<file path="src/rtl/prod_accum_pkg.sv">
// Shared types and default sizing for the product accumulator.
package prod_accum_pkg;

    // Default product width (matches 8x8 multiplier output).
    localparam int unsigned DEF_P_W       = 16;
    // Default accumulator width; must be >= product width.
    localparam int unsigned DEF_ACC_W     = 24;
    // Default maximum products per frame.
    localparam int unsigned DEF_MAX_TERMS = 16;

    // Accumulator FSM states.
    typedef enum logic [1:0] {
        IDLE  = 2'd0,
        ACCUM = 2'd1,
        HOLD  = 2'd2
    } state_t;

    // Width needed to hold a term count from 0 to max_terms inclusive.
    function automatic int unsigned cnt_width(input int unsigned max_terms);
        return $clog2(max_terms + 1);
    endfunction

endpackage

</file>
<file path="src/rtl/prod_accum_sat_add.sv">
// Unsigned saturating add of an ACC_W accumulator and a P_W addend.
//   a     : accumulator operand (ACC_W)
//   b     : addend, zero-extended (P_W)
//   sum   : a + b, clamped to all-ones on carry out (ACC_W)
//   carry : carry out of the ACC_W-bit add
module prod_accum_sat_add #(
    parameter int unsigned P_W   = 16,
    parameter int unsigned ACC_W = 24
) (
    input  logic [ACC_W-1:0] a,
    input  logic [P_W-1:0]   b,
    output logic [ACC_W-1:0] sum,
    output logic             carry
);

    logic [ACC_W:0] full;

    // One extra bit catches the carry; b is never sign-extended.
    always_comb begin
        full  = {1'b0, a} + (ACC_W+1)'(b);
        carry = full[ACC_W];
        sum   = carry ? {ACC_W{1'b1}} : full[ACC_W-1:0];
    end

endmodule

</file>
<file path="src/rtl/prod_accum.sv">
// Frame accumulator for the multiplier product stream: sums a frame of
// unsigned products (ended by p_last or MAX_TERMS beats) and holds the
// saturating sum until the consumer takes it.
//   clk, rst          : clock, synchronous active-low reset
//   p_in/p_valid/p_last, in_ready : product input handshake
//   acc_out/acc_cnt/acc_ovf, acc_valid, out_ready : result handshake
module prod_accum
    import prod_accum_pkg::*;
#(
    parameter  int unsigned P_W       = DEF_P_W,
    parameter  int unsigned ACC_W     = DEF_ACC_W,
    parameter  int unsigned MAX_TERMS = DEF_MAX_TERMS,
    localparam int unsigned CNT_W     = cnt_width(MAX_TERMS)
) (
    input  logic             clk,
    input  logic             rst,
    input  logic [P_W-1:0]   p_in,
    input  logic             p_valid,
    input  logic             p_last,
    output logic             in_ready,
    output logic [ACC_W-1:0] acc_out,
    output logic             acc_valid,
    input  logic             out_ready,
    output logic [CNT_W-1:0] acc_cnt,
    output logic             acc_ovf
);

    state_t           state_q, state_d;
    logic [ACC_W-1:0] acc_q, acc_d;
    logic [CNT_W-1:0] cnt_q, cnt_d;
    logic             ovf_q, ovf_d;
    logic             valid_q, valid_d;

    logic [ACC_W-1:0] sum;
    logic             carry;
    logic             accept;
    logic [CNT_W-1:0] cnt_inc;

    prod_accum_sat_add #(
        .P_W   (P_W),
        .ACC_W (ACC_W)
    ) u_sat_add (
        .a     (acc_q),
        .b     (p_in),
        .sum   (sum),
        .carry (carry)
    );

    // Ready only out of reset and while not holding a result (no bypass).
    assign in_ready = rst & (state_q != HOLD);
    assign accept   = p_valid & in_ready;
    assign cnt_inc  = cnt_q + CNT_W'(1);

    // Next-state and next-output logic.
    always_comb begin
        state_d = state_q;
        acc_d   = acc_q;
        cnt_d   = cnt_q;
        ovf_d   = ovf_q;
        valid_d = valid_q;
        case (state_q)
            IDLE: begin
                if (accept) begin
                    acc_d = ACC_W'(p_in);
                    cnt_d = CNT_W'(1);
                    ovf_d = 1'b0;
                    if (p_last || (MAX_TERMS == 1)) begin
                        state_d = HOLD;
                        valid_d = 1'b1;
                    end else begin
                        state_d = ACCUM;
                    end
                end
            end
            ACCUM: begin
                if (accept) begin
                    // Saturated value plus anything carries again, so it sticks.
                    acc_d = sum;
                    ovf_d = ovf_q | carry;
                    cnt_d = cnt_inc;
                    if (p_last || (cnt_inc == CNT_W'(MAX_TERMS))) begin
                        state_d = HOLD;
                        valid_d = 1'b1;
                    end
                end
            end
            HOLD: begin
                if (out_ready) begin
                    state_d = IDLE;
                    valid_d = 1'b0;
                    cnt_d   = '0;
                end
            end
            default: begin
                state_d = IDLE;
                valid_d = 1'b0;
            end
        endcase
    end

    // State and output registers.
    always_ff @(posedge clk) begin
        if (!rst) begin
            state_q <= IDLE;
            acc_q   <= '0;
            cnt_q   <= '0;
            ovf_q   <= 1'b0;
            valid_q <= 1'b0;
        end else begin
            state_q <= state_d;
            acc_q   <= acc_d;
            cnt_q   <= cnt_d;
            ovf_q   <= ovf_d;
            valid_q <= valid_d;
        end
    end

    assign acc_out   = acc_q;
    assign acc_cnt   = cnt_q;
    assign acc_ovf   = ovf_q;
    assign acc_valid = valid_q;

endmodule

</file>
<file path="config.mk">
export PLATFORM = asap7
export DESIGN_NAME = prod_accum
export DESIGN_NICKNAME = d
export VERILOG_FILES = /design/src/rtl/prod_accum_pkg.sv /design/src/rtl/prod_accum_sat_add.sv /design/src/rtl/prod_accum.sv
export SDC_FILE = /design/constraint.sdc
export NUM_CORES = 1
export LEC_CHECK = 0
export BUFFER_PORTS_ARGS = -buffer_cell BUFx4_ASAP7_75t_R
export CAP_MARGIN = 20
export CORE_AREA = 1 1 11.2 11.4
export CORNER = BC
export CTS_CLUSTER_SIZE = 14
export DETAILED_ROUTE_END_ITERATION = 12
export DIE_AREA = 0 0 12.2 12.4
export PLACE_DENSITY = 0.66
export SKIP_CTS_REPAIR_TIMING = 1
export SYNTH_ARGS = -nofsm -noshare
export SYNTH_HDL_FRONTEND = slang
export SYNTH_SLANG_ARGS = --single-unit
export TNS_END_PERCENT = 30
</file>
<file path="constraint.sdc">
# times in ps, capacitances in fF
create_clock -name clk -period 350 [get_ports clk]
set_input_delay 70 -clock clk [delete_from_list [all_inputs] [get_ports clk]]
set_output_delay 70 -clock clk [all_outputs]
set_load 1 [all_outputs]
</file>
==> metrics.md <==
| Metric | Value |
|---|---|
| GP Congestion | 0.545 |
| Static leakage | 0.0370 µW |
| Reg2Reg Depth | 10 |
| Fin. max-slew vios | 0 |
| VDD IR max | 3.15 mV |
| Post-Syn Area | around 46 µm² |
| Share of cells above drive strength 1 | 46.9% |
| RSZ-0062 raised after global routing | false |
| Seq/Total Area, Yosys | a little over a fifth |
| # setup viols final | 0 |
| Vias per cell | roughly 7.4 |
| Mapped Cells | 396 |
| Wire length per cell | slightly above 2 µm |
| Min Tclk post-route | ~270 ps |
| Crit path largest cell delay | approximately 39 ps |
| WS Path Type | flop to flop |
| Inst Count DP | slightly above 500 |
| Fin cells | slightly above 500 |
| Highest clock rate | about 3.7 GHz |
| Arrival time worst endpoint | a little over 300 ps |
| Clock-pin slew on the worst setup and hold paths | ~25 ps |
| Detailed Place HPWL | between 700 and 800 µm |
| CTS sink count | 33 |
| Slew HR | approximately 58% |
| Util after Layout | approximately half |
| H-tree levels | 2 |
| CP delay by family, top | compound AO/OA/AOI/OAI gates |
| Number of buffer and inverter stages on the critical path | 1 |
| Top FF cell, synth | DFFHQNx1 |
| Final hold slack | 52.0 ps |
| GRT Util Overall | about 8.7% |
| Syn nets | 418 |
| Initial Util | 43.7% |
| R2R Setup Slk | 83 ps |
| IO Port Bufs | 52 |
| Crit Path Max Fanout | 11 |
| DRC | 0 |
| Distinct cell type count after synthesis | 37 |
| Die height | roughly 12 µm |
| Worst-Margin Slew | 133 ps |
| Clk Latency, worst-skew pair | 40 ps |
| Nets | 462 |
| Crit-path cells | INVx1, NAND2x1, FAx1, MAJx2, OA211x2, OR2x2, AO211x2, AO21x2, OR3x1, AO32x1 |
| Synth Register Bits | 33 |
| Total CTS buffers | 5 |
| Grt ovf | 0 |
| Detail Route Antenna Nets | 0 |
| Final worst path period share | 76.3% |
| CP max-delay cell | DFFHQNx1 |
| Worst min path class | flop to flop |
| WP data required | roughly 390 ps |
| Startpoint types | flop |
| Yosys warnings | 1 |
| Ports | between 50 and 60 |
| Setup TNS | 0 ps |
| Core region area | ~100 µm² |
| Ant. Diodes | 0 |
| Power Density | 8350 nW/µm² |
| Vias in the first global route | ~3600 |
| Syn_area_per_cell | 0.115 µm² |
| Root buffer cell | BUFx2 |
| Drt total wl | roughly 1100 µm |
| CTS tree | done |
| Rows | 38 |
| Endpoint, Worst Hold | acc_cnt[3] |
| Hold_sp | acc_cnt[3] |
| Status | complete, no violations |
| First-pass DRT Iterations | 4 |
| Largest net degree at the start of global routing | 38 |
| Die ar. | about 150 µm² |
| Hold Path Depth | 2 |
| Fin. Hold Viols | 0 |
| Skew final | around 3.2 ps |
| RR Startpoint | acc_out[0] |
| Max Buffers Root-to-Sink | 2 |
| First-pass GRT wire length | around 1700 µm |
| Synth-to-layout area growth | 15.9% |
| Max cap viols | 0 |
| Worst r2r dst | acc_out[9] |
| Via Count | about 3800 |
| Synth async-reset ratio | 0% |
| Iter 0 DRT Violations | around 110 |
| CP endpoint kind | flop |
| DIE WIDTH | ~12 µm |
## layout make-up
type,instances,area [µm²]
Inverter,46,2.11
Tap cell,76,2.22
Clock buffer,8,0.904
Multi-Input combinational cell,300,32.4
Sequential cell,33,9.62
Timing Repair Buffer,54,5.48
Fill cell,584,51.4
## layer usage
layer  vias up  global-route usage [%]  wire (µm)
M5           0                    2.13         28
M4          40                    2.11         77
M6           0                       0          0
M7           -                       0          0
M3         204                    18.0        519
M1        1491                       -          -
M2        2090                    19.9        436
## state kept, by name (all words and copies together) (netlist names)
| signal | flops |
|---|---|
| acc_ovf | 1 |
| acc_valid | 1 |
| acc_cnt | 5 |
| state_q | 2 |
| acc_out | 24 |
## cell usage in the layout, fill, tap and decap left out, types with 2 or more instances in the layout
cell type,netlist,layout
BUFx4,0,52
INVx1,39,39
OA21x2,35,35
DFFHQNx1,33,33
AND2x2,31,31
AO21x1,30,30
XNOR2x2,25,25
NAND2x1,22,22
OR3x1,22,22
OA211x2,20,20
NOR2x1,18,18
AND3x1,14,14
OR2x2,12,12
AND4x1,11,11
AO32x1,10,10
OR4x1,9,9
INVx2,7,7
AO22x1,7,7
BUFx2,15,6
AO211x2,4,4
AOI21x1,4,4
MAJx2,3,3
AOI22x1,3,3
OAI21x1,3,3
AND2x4,2,2
OA22x2,2,2
AOI211x1,2,2
AOI221x1,2,2
BUFx12,0,2
BUFx3,0,2
## stage by stage
stage               power [µW]  area (µm²)  setup slack (ps)
floorplan                  296        45.5              71.2
global placement           329        51.8              43.8
detailed placement         330        51.8              42.4
CTS                        442        52.7              84.0
global route               453        52.7              74.9
finish                     440        52.7              83.1
## Yosys cell counts, types with 2 or more instances
cell type / instances / area share [%]
OAI21x1: 3 / 0.77
NOR2x1: 18 / 3.5
AND2x2: 31 / 6.0
AND2x4: 2 / 0.64
AO32x1: 10 / 2.6
OR2x2: 12 / 2.3
MAJx2: 3 / 0.87
AO22x1: 7 / 2.0
AND3x1: 14 / 2.7
OR4x1: 9 / 2.0
INVx2: 7 / 0.90
OA211x2: 20 / 5.1
DFFHQNx1: 33 / 21
OR3x1: 22 / 4.2
OA21x2: 35 / 7.9
AOI21x1: 4 / 1.0
AO211x2: 4 / 2.1
AOI221x1: 2 / 0.90
BUFx2: 15 / 2.4
OA22x2: 2 / 0.64
XNOR2x2: 25 / 8.8
AOI211x1: 2 / 0.77
BUFx6f: 2 / 0.64
AO21x1: 30 / 5.8
AOI22x1: 3 / 0.96
NAND2x1: 22 / 4.2
AND4x1: 11 / 2.5
INVx1: 39 / 3.7
## kinds of logic after synthesis
kind of cell | share of synthesized area (%)
AO/OA/AOI/OAI | 31.8
XOR/XNOR | 9.16
adder cells (fa/ha/maj) | 1.31
buffers and inverters | 7.69
flip-flops | 21.1
AND/OR/NAND/NOR | 28.9
## worst min-delay path: cells and delay by family, from the launching register on
kind               cells  cell delay, ps
DFF                    1              44
AOI/OAI and AO/OA      2              21
## worst max-delay path by stage
stage,start,to,depth (start not counted)
finish,acc_out[0],acc_out[9],10
global route,acc_out[0],acc_out[9],10
CTS,acc_out[0],acc_out[9],10
detailed placement,p_in[0],acc_out[9],10
global placement,p_in[0],acc_out[9],10
floorplan,p_in[0],acc_out[9],10
## power breakdown
part	switching, µW	internal, µW	total, µW
combinational	77.2	90.2	167
sequential	7.58	150	157
clock	53.7	61.4	115
Power figures use the tool's default switching activity.
